--- src/rtl/mux_nto1_tdm.sv ---
// rtl/mux_nto1_tdm.sv - N:1 time-division multiplexer with per-lane valid
// Double-buffered frame capture, one lane per clk_4f cycle, fixed-slot or compact emission.
module mux_nto1_tdm #(
  parameter int WIDTH   = 8,
  parameter int N       = 4,
  parameter int COMPACT = 0
) (
  input  logic                 clk_4f,
  input  logic                 reset_L,
  input  logic                 sync_in,
  input  logic [N-1:0]         valid_in,
  input  logic [N*WIDTH-1:0]   data_in,
  output logic                 valid_out,
  output logic [WIDTH-1:0]     data_out,
  output logic [$clog2(N)-1:0] lane_out,
  output logic                 frame_start_out
);

  localparam int CW = $clog2(N);

  logic [CW-1:0]      cnt_q, cnt_d;
  logic [N-1:0]       cap_valid_q, hold_valid_q;
  logic [N*WIDTH-1:0] cap_data_q, hold_data_q;
  logic [N-1:0]       pend_q, pend_d;
  logic               valid_q, valid_d;
  logic [WIDTH-1:0]   data_q, data_d;
  logic [CW-1:0]      lane_q, lane_d;
  logic               fs_q, fs_d;

  logic               capture;
  logic [N-1:0]       src_valid;
  logic [N*WIDTH-1:0] src_data;
  logic [CW-1:0]      slot;
  logic [N-1:0]       mask;
  logic               found;
  logic [CW-1:0]      idx;
  logic [WIDTH-1:0]   sel_data;

  always_comb begin
    capture   = sync_in || (cnt_q == '0);
    // Slot 0 is taken from the capture buffer as it moves into hold on this edge.
    src_valid = capture ? cap_valid_q : hold_valid_q;
    src_data  = capture ? cap_data_q  : hold_data_q;
    slot      = capture ? '0 : cnt_q;
    mask      = capture ? src_valid : pend_q;

    if (capture)
      cnt_d = CW'(1);
    else if (cnt_q == CW'(N - 1))
      cnt_d = '0;
    else
      cnt_d = cnt_q + CW'(1);

    found = 1'b0;
    idx   = '0;
    if (COMPACT != 0) begin
      // Downward scan so the lowest pending lane wins.
      for (int j = N - 1; j >= 0; j--) begin
        if (mask[j]) begin
          found = 1'b1;
          idx   = CW'(j);
        end
      end
    end else begin
      found = src_valid[slot];
      idx   = slot;
    end

    pend_d = '0;
    for (int j = 0; j < N; j++)
      pend_d[j] = mask[j] && !(found && (idx == CW'(j)));

    sel_data = '0;
    for (int j = 0; j < N; j++)
      if (idx == CW'(j))
        sel_data = src_data[j*WIDTH +: WIDTH];

    valid_d = found;
    data_d  = found ? sel_data : '0;
    lane_d  = found ? idx : '0;
    fs_d    = capture;
  end

  always_ff @(posedge clk_4f or negedge reset_L) begin
    if (!reset_L) begin
      cnt_q        <= '0;
      cap_valid_q  <= '0;
      cap_data_q   <= '0;
      hold_valid_q <= '0;
      hold_data_q  <= '0;
      pend_q       <= '0;
      valid_q      <= 1'b0;
      data_q       <= '0;
      lane_q       <= '0;
      fs_q         <= 1'b0;
    end else begin
      cnt_q   <= cnt_d;
      pend_q  <= pend_d;
      valid_q <= valid_d;
      data_q  <= data_d;
      lane_q  <= lane_d;
      fs_q    <= fs_d;
      if (capture) begin
        cap_valid_q  <= valid_in;
        cap_data_q   <= data_in;
        hold_valid_q <= cap_valid_q;
        hold_data_q  <= cap_data_q;
      end
    end
  end

  assign valid_out       = valid_q;
  assign data_out        = data_q;
  assign lane_out        = lane_q;
  assign frame_start_out = fs_q;

endmodule

--- config.mk ---
export PLATFORM = ihp-sg13g2
export DESIGN_NAME = mux_nto1_tdm
export DESIGN_NICKNAME = d
export VERILOG_FILES = /design/src/rtl/mux_nto1_tdm.sv
export SDC_FILE = /design/constraint.sdc
export NUM_CORES = 1
export LEC_CHECK = 0
export BUFFER_PORTS_ARGS = -buffer_cell sg13g2_buf_2
export CAP_MARGIN = 20
export CORE_MARGIN = 20
export CORE_UTILIZATION = 50
export DETAILED_ROUTE_END_ITERATION = 12
export PLACE_DENSITY = 0.77
export SETUP_SLACK_MARGIN = 0.3
export SLEW_MARGIN = 5
export SYNTH_ARGS = -nofsm -noshare
export SYNTH_HDL_FRONTEND = slang
export SYNTH_SLANG_ARGS = --single-unit
--- constraint.sdc ---
create_clock -name clk_4f -period 2.59 [get_ports clk_4f]
set_clock_uncertainty 0.15 [all_clocks]
set_input_delay 0.518 -clock clk_4f [delete_from_list [all_inputs] [get_ports clk_4f]]
set_output_delay 0.518 -clock clk_4f [all_outputs]
set_load 0.02 [all_outputs]
# Yosys cells after proc, flatten, opt, wreduce, memory -nomap -nowiden
# Cells that the tools add are included.
dict set report word_totals {
  rom_bits 0
  output_inout_bits 12
  latchBits 0
  register_bits 86
  n_memories 0
  elab_cells 31
  in_bits 39
  ramBits 0
}
dict set report op_classes {
  add_sub_neg 1
  shifts 0
  bitwise 0
  multipliers 0
  n_mux 13
  reduce_logical 3
  n_eq_ne 4
  div 0
  n_lt_le_gt_ge 1
}
# operator n
set op_table {}
lappend op_table {{$mux 8} 5}
lappend op_table {{$mux 32} 1}
lappend op_table {{$mux 2} 4}
lappend op_table {{$eq 2x2->1 const B} 3}
lappend op_table {{$logic_not 2->1} 2}
lappend op_table {{$mux 4} 1}
lappend op_table {{$lt 2x3->1 const B} 1}
lappend op_table {{$add 2x1->2 const B} 1}
lappend op_table {{$bmux 1 s2} 1}
lappend op_table {{$eq 2x1->1 const B} 1}
lappend op_table {{$logic_or 1x1->1} 1}
lappend op_table {{$mux 1} 1}

# Logic depth before layout (Yosys ltp)
# Gate-level depths: netlist of the first run.
dict set report depth {
  ltp_word 9
  ltp_mapped 7
  mapped_depth_nobuf 5
}

# Worst setup path before layout of the first run
# Ideal clock, no wire load.
dict set report synth_timing {
  path_kind {input to register}
  start {input sync_in}
  end {register cap_valid_q[0]}
  t_arrival_ps 1069
  n_path_buf 4
  stages 7
  required_ps 2318
  path_slack_ps 1250
  cell_sequence {buf_8 inv_4 o21ai_1 buf_8 buf_16 buf_16 mux2_1}
}
dict set report synth_between {
  elab_chain_len 1
}
# item line_no
set synth_rtl {}
lappend synth_rtl {{start, declared} 10} ;# input logic sync_in,
lappend synth_rtl {{$logic_or 1x1->1} 40} ;# capture = sync_in || (cnt_q == '0);
lappend synth_rtl {{end signal, assigned} 104} ;# cap_valid_q <= valid_in;
lappend synth_rtl {{end, declared} 22} ;# logic [N-1:0] cap_valid_q, hold_valid_q;
# No other way between the ends.
# A chain may end at the register's enable or synchronous reset.

# Final worst setup path of the first run
dict set report layout_timing {
  start {register cnt_q[1]}
  end {register cap_data_q[2]}
}
dict set report layout_between {
  elab_chain_len 2
}
# item line_no
set layout_rtl {}
lappend layout_rtl {{start, declared} 21} ;# logic [CW-1:0] cnt_q, cnt_d;
lappend layout_rtl {{start signal, assigned} 97} ;# cnt_q <= cnt_d;
lappend layout_rtl {{$logic_not 2->1} 40}
lappend layout_rtl {{$logic_or 1x1->1} 40}
lappend layout_rtl {{end signal, assigned} 105} ;# cap_data_q <= data_in;
lappend layout_rtl {{end, declared} 23} ;# logic [N*WIDTH-1:0] cap_data_q, hold_data_q;
# No other way between the ends.

==> impl_metrics.json, run 1 <==
{
  "status": "finished, violations left",
  "violations": "fanout limit",
  "drt-initial-drc-count": 54,
  "die_h_um": 149,
  "fillCellCount": 568,
  "ant_nets": 0,
  "layout_common_cells": "dfrbpq_1 (77), mux2_1 (70), buf_2 (51)",
  "cp_max_fo": 8,
  "cts_tree": "done",
  "fp.dieW_um": 149,
  "slowest_delay_ns": 0.32,
  "grt_max_degree": 17,
  "placed_area_um2": 6300,
  "slew_headroom": 0.867,
  "metal3_length_um": 4050,
  "antenna_found_initial": 0,
  "globalRouteOverflowTotal": 0,
  "ys_ff_latch": 77,
  "worstSkewPairLatency_ns": 0.33,
  "crit_path_cell_trace": "o21ai_1 > buf_1 > buf_1 > mux2_1",
  "cts_made_buffers": 17,
  "synth_nets": 253,
  "synth.distinct_cells": 22,
  "min_period_ns": 1.55,
  "crit_top_cell": "buf_1",
  "ys_seq_area_frac": 0.632,
  "powerDensity_nw_per_um2": 430,
  "maxCapViolations": 0,
  "max_clock_freq_mhz": 647,
  "vias": 1786,
  "cts_buffer_depth": 2,
  "hold_buffers": 0,
  "globalplace.congestion": 0.506,
  "tightest_slew_ns": 0.334,
  "drv_fanout": 1,
  "p_leak_nw": 353,
  "pin_count": 51,
  "cts_setup_buffers": 0,
  "slew_viol_final": 0,
  "dp_hpwl_um": 6430,
  "syn_to_final_growth_pct": 12.3,
  "port_buffers": 50,
  "min_path_type": "flip-flop to flip-flop",
  "metal2_length_um": 4100,
  "cts_root_buf": "buf_4",
  "yosysWarnings": 1,
  "grt_pass1_wl_um": 12800,
  "tapCellCount": 0,
  "drive_gt1_frac": 0.262,
  "grt_pass1_vias": 2003,
  "cp_slowest_cell": "o21ai_1",
  "clk_pin_slew_ns": 0.03,
  "routed-wl-metal4_um": 77,
  "setup_tns_ns": 0,
  "start_kind": "flip-flop",
  "vdd_ir_drop_max_mv": 6.69,
  "hold_viol": 0,
  "crit_type": "flip-flop to flip-flop",
  "avgViaCountPerCell": 5.93,
  "syn_avg_cell_area_um2": 27.9,
  "synth_area_um2": 5970,
  "ctsResizeCount": 0,
  "n_antenna_cell": 0,
  "rows": 28,
  "drc": 0,
  "wl_per_cell_um": 27.3,
  "routed_wl_um": 8230,
  "core_um2": 11500,
  "layout_commonest_cell": "dfrbpq_1",
  "initial_core_util": 0.518,
  "syn_inst": 214,
  "cts.sinks": 77,
  "crit_required_ns": 2.65,
  "arrival_ns": 1.61,
  "end_kind": "flip-flop",
  "setup_viol": 0,
  "period_share": 0.597,
  "design_area_um2": 6700,
  "htree_num_levels": 4,
  "dr.max_layer_used": "Metal4",
  "nNetsFinal": 339,
  "rsz0062_at_grt": "no",
  "grt.total_usage": 0.0544,
  "first_pass_iters": 4,
  "die_area_um2": 22300
}
## logic make-up (layout without fill, tap and decap cells)
| group | count (synthesis) | in the layout | synth area share |
|---|---|---|---|
| AO/OA/AOI/OAI | 19 | 19 | 0.0368 |
| XOR/XNOR | 1 | 1 | 0.00243 |
| buffers and inverters | 18 | 105 | 0.0638 |
| flip-flops | 77 | 77 | 0.632 |
| multiplexers | 70 | 70 | 0.213 |
| AND/OR/NAND/NOR | 29 | 29 | 0.0523 |
## stage by stage
step	hold WS, ns	total power [W]	util	instances	setup WS [ns]
CTS	0.168	0.00291	0.581	301	1.05
detailed placement	0.155	0.00215	0.546	281	0.835
global route	0.176	0.00298	0.581	301	0.941
finish	0.164	0.00288	0.581	301	1.04
global placement	0.157	0.00214	0.546	281	0.862
floorplan	0.148	0.00207	-	214	1.25
## power by group
group	switching [W]	internal, W	total [W]
logic	0.000118	0.000163	0.000281
clock network	0.000287	0.000468	0.000756
registers	0.0000570	0.00179	0.00185
## cell type report
| type | count | area (um^2) | share of cell area |
|---|---|---|---|
| clock buffer | 17 | 392 | 0.0585 |
| timing repair buffer | 81 | 680 | 0.101 |
| sequential | 77 | 3770 | 0.563 |
| inverter | 4 | 27.2 | 0.00406 |
| multi-input combinational | 119 | 1820 | 0.271 |
| clock inverter | 3 | 16.3 | 0.00244 |
## registers in the layout, summed over array words and instances, names as in the netlist
register	cells
cap_data_q	32
cap_valid_q	4
cnt_q	2
data_out	8
frame_start_out	1
hold_data_q	24
hold_valid_q	3
lane_out	2
valid_out	1
## Yosys cell counts
master	n	share of area
dfrbpq_1	77	0.63
mux2_1	70	0.21
a221oi_1	8	0.019
nand3b_1	8	0.017
nor2_2	8	0.015
buf_8	7	0.028
a21oi_1	6	0.0091
nand2b_1	5	0.0076
buf_16	3	0.023
buf_4	3	0.0073
inv_1	3	0.0027
o21ai_1	3	0.0046
a22oi_1	2	0.0036
nor2_1	2	0.0024
nor2b_2	2	0.0043
and2_1	1	0.0015
and3_1	1	0.0021
buf_2	1	0.0015
inv_4	1	0.0018
nand2_1	1	0.0012
nor2b_1	1	0.0015
xnor2_1	1	0.0024
## worst paths after layout
check / startpoint / endpoint / slack, ns / cells past startpoint
setup / recovery: cnt_q[1] / cap_data_q[2] / 1.04 / 4
hold / removal: cap_data_q[31] / hold_data_q[31] / 0.16 / 1
setup reg to reg: cnt_q[1] / cap_data_q[2] / 1.04 / 4
hold reg to reg: cap_data_q[31] / hold_data_q[31] / 0.16 / 1
max in group asynchronous: reset_L / data_out[5] / 1.38 / 4
min in group asynchronous: reset_L / cap_data_q[20] / 0.26 / 1
## routing by layer
layer | track usage | vias up
Metal5 | 0 | -
Metal3 | 0.0975 | 16
Metal4 | 0 | 0
Metal2 | 0.123 | 769
Metal1 | - | 1001
## worst max-delay path, delay by kind of cell (launching register included)
kind | cells | cell delay (ns)
compound gates | 1 | 0.32
buf+inv | 2 | 0.50
mux | 1 | 0.20
flops | 1 | 0.25
No activity file was read; power rests on OpenSTA's default activity.
==> run 2, diff against run 1 <==
--- a/config.mk
+++ b/config.mk
@@ -10,7 +10,7 @@
 export CORE_MARGIN = 20
 export CORE_UTILIZATION = 50
 export DETAILED_ROUTE_END_ITERATION = 12
-export PLACE_DENSITY = 0.77
+export PLACE_DENSITY = 0.8
 export SETUP_SLACK_MARGIN = 0.3
 export SLEW_MARGIN = 5
 export SYNTH_ARGS = -nofsm -noshare
==> constraint.sdc (replaced) <==
create_clock -name clk_4f -period 1.25 [get_ports clk_4f]
set_clock_uncertainty 0.15 [all_clocks]
set_input_delay 0.25 -clock clk_4f [delete_from_list [all_inputs] [get_ports clk_4f]]
set_output_delay 0.25 -clock clk_4f [all_outputs]
set_load 0.02 [all_outputs]
==> impl_metrics.json, run 2 (synthesized netlist as in run 1, its figures left out) <==
{
  "fin_util": 0.692,
  "die_h_um": 149,
  "arrival_ns": 1.17,
  "powerDensity_nw_per_um2": 801,
  "end_kind": "flip-flop",
  "grt_use_metal3": 0.0986,
  "routed_wl_um": 9350,
  "syn_to_final_growth_pct": 33.7,
  "top_register": "cap_data_q",
  "violations": "fanout limit",
  "status": "finished, violations left",
  "cts_buffer_depth": 2,
  "nNetsFinal": 393,
  "die_area_um2": 22300,
  "start_kind": "flip-flop",
  "avgViaCountPerCell": 5.48,
  "rows": 28,
  "pin_count": 51,
  "grt_max_degree": 17,
  "design_area_um2": 7980,
  "setup_viol": 0,
  "cts_made_buffers": 17,
  "tapCellCount": 0,
  "grt_pass1_vias": 2278,
  "min_path_type": "input port to async pin",
  "rsz0062_at_grt": "yes",
  "maxCapViolations": 0,
  "use_metal4": 0,
  "period_share": 0.885,
  "hold_viol": 0,
  "antenna_found_initial": 0,
  "cp_max_fo": 8,
  "largest_reg_flops": 32,
  "grt.total_usage": 0.0616,
  "port_buffers": 50,
  "tightest_slew_ns": 0.223,
  "ant_nets": 0,
  "p_leak_nw": 305,
  "busiest_layer": "Metal2",
  "first_pass_iters": 4,
  "drc": 0,
  "wl_per_cell_um": 25.5,
  "vias": 2010,
  "fillCellCount": 471,
  "crit_type": "flip-flop to flip-flop",
  "slew_viol_final": 0,
  "multi_input_area_um2": 1820,
  "drive_gt1_frac": 0.335,
  "grt_pass1_wl_um": 14800,
  "clk_pin_slew_ns": 0.03,
  "metal2_usage": 0.155,
  "crit_required_ns": 1.31,
  "placed_area_um2": 6510,
  "worstSkewPairLatency_ns": 0.33,
  "n_antenna_cell": 0,
  "layout_commonest_cell": "mux2_1",
  "min_period_ns": 1.11,
  "cts_tree": "done",
  "core_um2": 11500,
  "drv_fanout": 1,
  "regArea_um2": 3790,
  "cts.sinks": 77,
  "max_clock_freq_mhz": 904,
  "cts_root_buf": "buf_4",
  "fp.dieW_um": 149,
  "drt-initial-drc-count": 57,
  "slew_headroom": 0.911,
  "globalplace.congestion": 0.505,
  "initial_core_util": 0.518,
  "globalRouteOverflowTotal": 0,
  "layout_common_cells": "mux2_1 (70), dfrbpq_1 (67), buf_2 (53)",
  "dp_hpwl_um": 6810,
  "vdd_ir_drop_max_mv": 9.21,
  "htree_num_levels": 4
}
-- run 2: worst max-delay path, stage by stage (launching register included) --
cell and delay, ns:
dfrbpq_2 0.22, o21ai_1 0.11, buf_2 0.12, buf_4 0.12, buf_4 0.12, mux2_1 0.16
-- run 2: layer usage --
| metal | up-vias | wire (um) | share of wire |
|---|---|---|---|
| Metal1 | 1116 | - | - |
| Metal2 | 877 | 5140 | 0.55 |
| Metal3 | 17 | 4110 | 0.44 |
| Metal4 | 0 | 94 | 0.010 |
| Metal5 | - | 0 | 0 |
-- run 2: area by class of cell --
type,instances,share of cell area
clock buffers,29,0.0600
clock inverters,3,0.00205
inverters,4,0.00364
multi-input cells,119,0.228
flip-flops and latches,77,0.475
repair buffers,135,0.231
-- run 2: path summary, 6_finish.rpt --
check	slack, ns	startpoint	cells after the start	end
max reg2reg	0.14	cnt_q[0]	5	cap_data_q[16]
min in group clk_4f	0.17	hold_data_q[17]	1	hold_data_q[17]
min	0.03	reset_L	1	frame_start_out
max in group asynchronous	0.48	reset_L	4	cap_data_q[10]
max	0.14	cnt_q[0]	5	cap_data_q[16]
min reg2reg	0.17	hold_data_q[17]	1	hold_data_q[17]
-- run 2: repair_timing --
item	4_1_cts	5_1_grt
hold buffers	36	0
setup buffers	4	1
endpoints found under the setup margin	86	86
cloned	0	0
endpoints found under the hold margin	36	0
resized for setup	35	16
pin swaps	9	2
-- run 2: where the power goes --
group / internal (W) / switching, W
Sequential: 0.00372 / 0.000134
Clock: 0.00108 / 0.000631
Combinational: 0.000548 / 0.000278
Total: 0.00535 / 0.00104
-- run 2: metrics by stage --
step	cells	setup WS, ns	hold slack [ns]	setup TNS (ns)	power [W]
2_1_floorplan	214	0.187	0.148	0	0.00430
3_3_place_gp	292	0.0288	0.158	0	0.00447
3_5_place_dp	294	-0.0260	0.157	-0.134	0.00449
4_1_cts	366	0.156	0.0125	0	0.00639
5_1_grt	367	0.0848	0.00171	0	0.00661
6_report	367	0.144	0.0276	0	0.00639
==> run 3, diff against run 2 <==
--- a/config.mk
+++ b/config.mk
@@ -5,10 +5,12 @@
 export SDC_FILE = /design/constraint.sdc
 export NUM_CORES = 1
 export LEC_CHECK = 0
+export ABC_AREA = 1
 export BUFFER_PORTS_ARGS = -buffer_cell sg13g2_buf_2
 export CAP_MARGIN = 20
 export CORE_MARGIN = 20
 export CORE_UTILIZATION = 50
+export CTS_BUF_LIST = sg13g2_buf_8
 export DETAILED_ROUTE_END_ITERATION = 12
 export PLACE_DENSITY = 0.8
 export SETUP_SLACK_MARGIN = 0.3
==> impl_metrics.json, run 3 <==
{
  "setup_viol": 0,
  "first_pass_iters": 4,
  "crit_required_ns": 1.21,
  "globalRouteOverflowTotal": 0,
  "regArea_um2": 3830,
  "grt_pass1_wl_um": 18500,
  "synth.distinct_cells": 20,
  "cts_made_buffers": 17,
  "maxCapViolations": 0,
  "multi_input_area_um2": 1910,
  "synth_common_cells": "dfrbpq_1 (78), nor2_1 (53), nand2_1 (45)",
  "avgViaCountPerCell": 5.71,
  "globalplace.congestion": 0.498,
  "grt_pass1_vias": 2916,
  "yosysTopAreaCell": "dfrbpq_1",
  "r2r-start": "cnt_q[1]",
  "cts_tree": "done",
  "min_path_type": "input port to flip-flop",
  "pin_count": 51,
  "layout_common_cells": "dfrbpq_1 (75), buf_2 (72), buf_1 (54)",
  "p_leak_nw": 289,
  "netlist_top_cells_area": "dfrbpq_1 (63%), nor2_1 (6.4%), nand2_1 (5.4%)",
  "min_period_ns": 1.24,
  "setup_tns_ns": 0,
  "period_share": 0.991,
  "dr.max_layer_used": "Metal4",
  "routed-wl-metal4_um": 694,
  "cts.sinks": 78,
  "grt.total_usage": 0.0748,
  "clk_pin_slew_ns": 0.03,
  "arrival_ns": 1.20,
  "syn_to_final_growth_pct": 32.6,
  "slew_viol_final": 0,
  "largest_reg_flops": 32,
  "dp_hpwl_um": 8430,
  "drt-initial-drc-count": 181,
  "yosysWarnings": 1,
  "drv_fanout": 1,
  "synth_most_common_cell": "dfrbpq_1",
  "hold_buffers": 0,
  "fin_util": 0.693,
  "cp_max_fo": 3,
  "slew_headroom": 0.917,
  "htree_num_levels": 4,
  "min-delay-start": "data_in[23]",
  "ant_nets": 0,
  "drive_gt1_frac": 0.272,
  "synthFlopType": "dfrbpq_1",
  "critPathLaunch": "cnt_q[1]",
  "finalPower_w": 0.00622,
  "die_area_um2": 22500,
  "vias": 2873,
  "dp_cells": 469,
  "violations": "fanout limit",
  "grt_max_degree": 17,
  "tapCellCount": 0,
  "initial_core_util": 0.523,
  "worstSkewPairLatency_ns": 0.22,
  "synth_area_um2": 6060,
  "top_register": "cap_data_q",
  "core_um2": 11600,
  "max_clock_freq_mhz": 807,
  "metal3_length_um": 4870,
  "cts_root_buf": "buf_8",
  "hold_viol": 0,
  "wl_per_cell_um": 24.4,
  "syn_inst": 351,
  "rsz0062_at_grt": "yes",
  "n_antenna_cell": 0,
  "synth_nets": 390,
  "tightest_slew_ns": 0.209,
  "end_kind": "flip-flop",
  "nNetsFinal": 542,
  "final_cells": 503,
  "crit_type": "flip-flop to flip-flop",
  "fillCellCount": 523,
  "ys_seq_area_frac": 0.631,
  "metal2_length_um": 6700,
  "vdd_ir_drop_max_mv": 5.86,
  "synth_top_area_frac": 0.631,
  "status": "finished, violations left",
  "drc": 0,
  "powerDensity_nw_per_um2": 775,
  "port_buffers": 50,
  "whs_ns": 0.0510,
  "rows": 28,
  "die_h_um": 150,
  "ys_ff_latch": 78,
  "antenna_found_initial": 0,
  "routed_wl_um": 12300,
  "syn_avg_cell_area_um2": 17.3,
  "cts_buffer_depth": 2,
  "layout_commonest_cell": "dfrbpq_1",
  "start_kind": "flip-flop",
  "fp.dieW_um": 150
}
-- run 3: changes by cell type after synthesis, moves of 20 or more --
cell | before | now
a21oi_1 | 6 | 32
inv_1 | 3 | 40
mux2_1 | 70 | 7
nand2_1 | 1 | 45
nand3_1 | 0 | 20
nor2_1 | 2 | 53
-- run 3: metal layers --
layer   global-route usage  vias up
Metal1                   -     1490
Metal2               0.194     1275
Metal3               0.112      108
Metal4             0.00396        0
Metal5                   0        -
-- run 3: kinds of logic (layout without fill, tap and decap cells) --
family	after synthesis	after routing	synth area share
AND/OR/NAND/NOR	158	158	0.212
buffers and inverters	59	211	0.0629
multiplexers	7	7	0.0210
AO/OA/AOI/OAI	49	49	0.0734
flip-flops	78	78	0.631
-- run 3: what timing repair did --
action / in CTS / in global routing
setup endpoints to repair: 76 / 75
gates resized for setup: 31 / 31
setup buffers: 13 / 2
hold endpoints to repair: 0 / 0
pin swaps: 4 / 5
-- run 3: power by group --
part / internal, W / total, W / switching [W]
registers: 0.00370 / 0.00377 / 0.0000752
clock network: 0.000992 / 0.00162 / 0.000630
logic: 0.000403 / 0.000827 / 0.000424
total: 0.00509 / 0.00622 / 0.00113
-- run 3: path summary, 6_finish.rpt --
kind	to	slack (ns)	cells past startpoint
setup / recovery	data_out[1]	0.01	10
hold / removal	cap_data_q[23]	0.05	3
setup reg to reg	data_out[1]	0.01	10
hold reg to reg	hold_data_q[15]	0.14	2
max in group asynchronous	cap_data_q[13]	0.46	3
min in group asynchronous	cap_data_q[31]	0.12	1
-- run 3: critical path: stages, from the launching register on --
cell and delay [ns]:
dfrbpq_2 0.19, buf_8 0.08, o21ai_1 0.08, buf_2 0.13, buf_1 0.11, buf_8 0.08, nand2_1 0.07, nand3_1 0.06
nand2_1 0.06, nor2_1 0.08, nor2_2 0.04
-- run 3: cell type report --
cell class / count / area share
Timing Repair Buffer: 151 / 0.202
Inverter: 41 / 0.0314
Clock inverter: 2 / 0.00136
Clock buffer: 17 / 0.0499
Sequential cell: 78 / 0.477
Multi-Input combinational cell: 214 / 0.238
-- run 3: metrics by stage --
stage,worst slack [ns],instance area (um^2)
floorplan,0.150,6280
global placement,-0.138,7150
detailed placement,-0.170,7150
CTS,0.0712,7820
global route,-0.0461,8030
finish,0.0116,8030
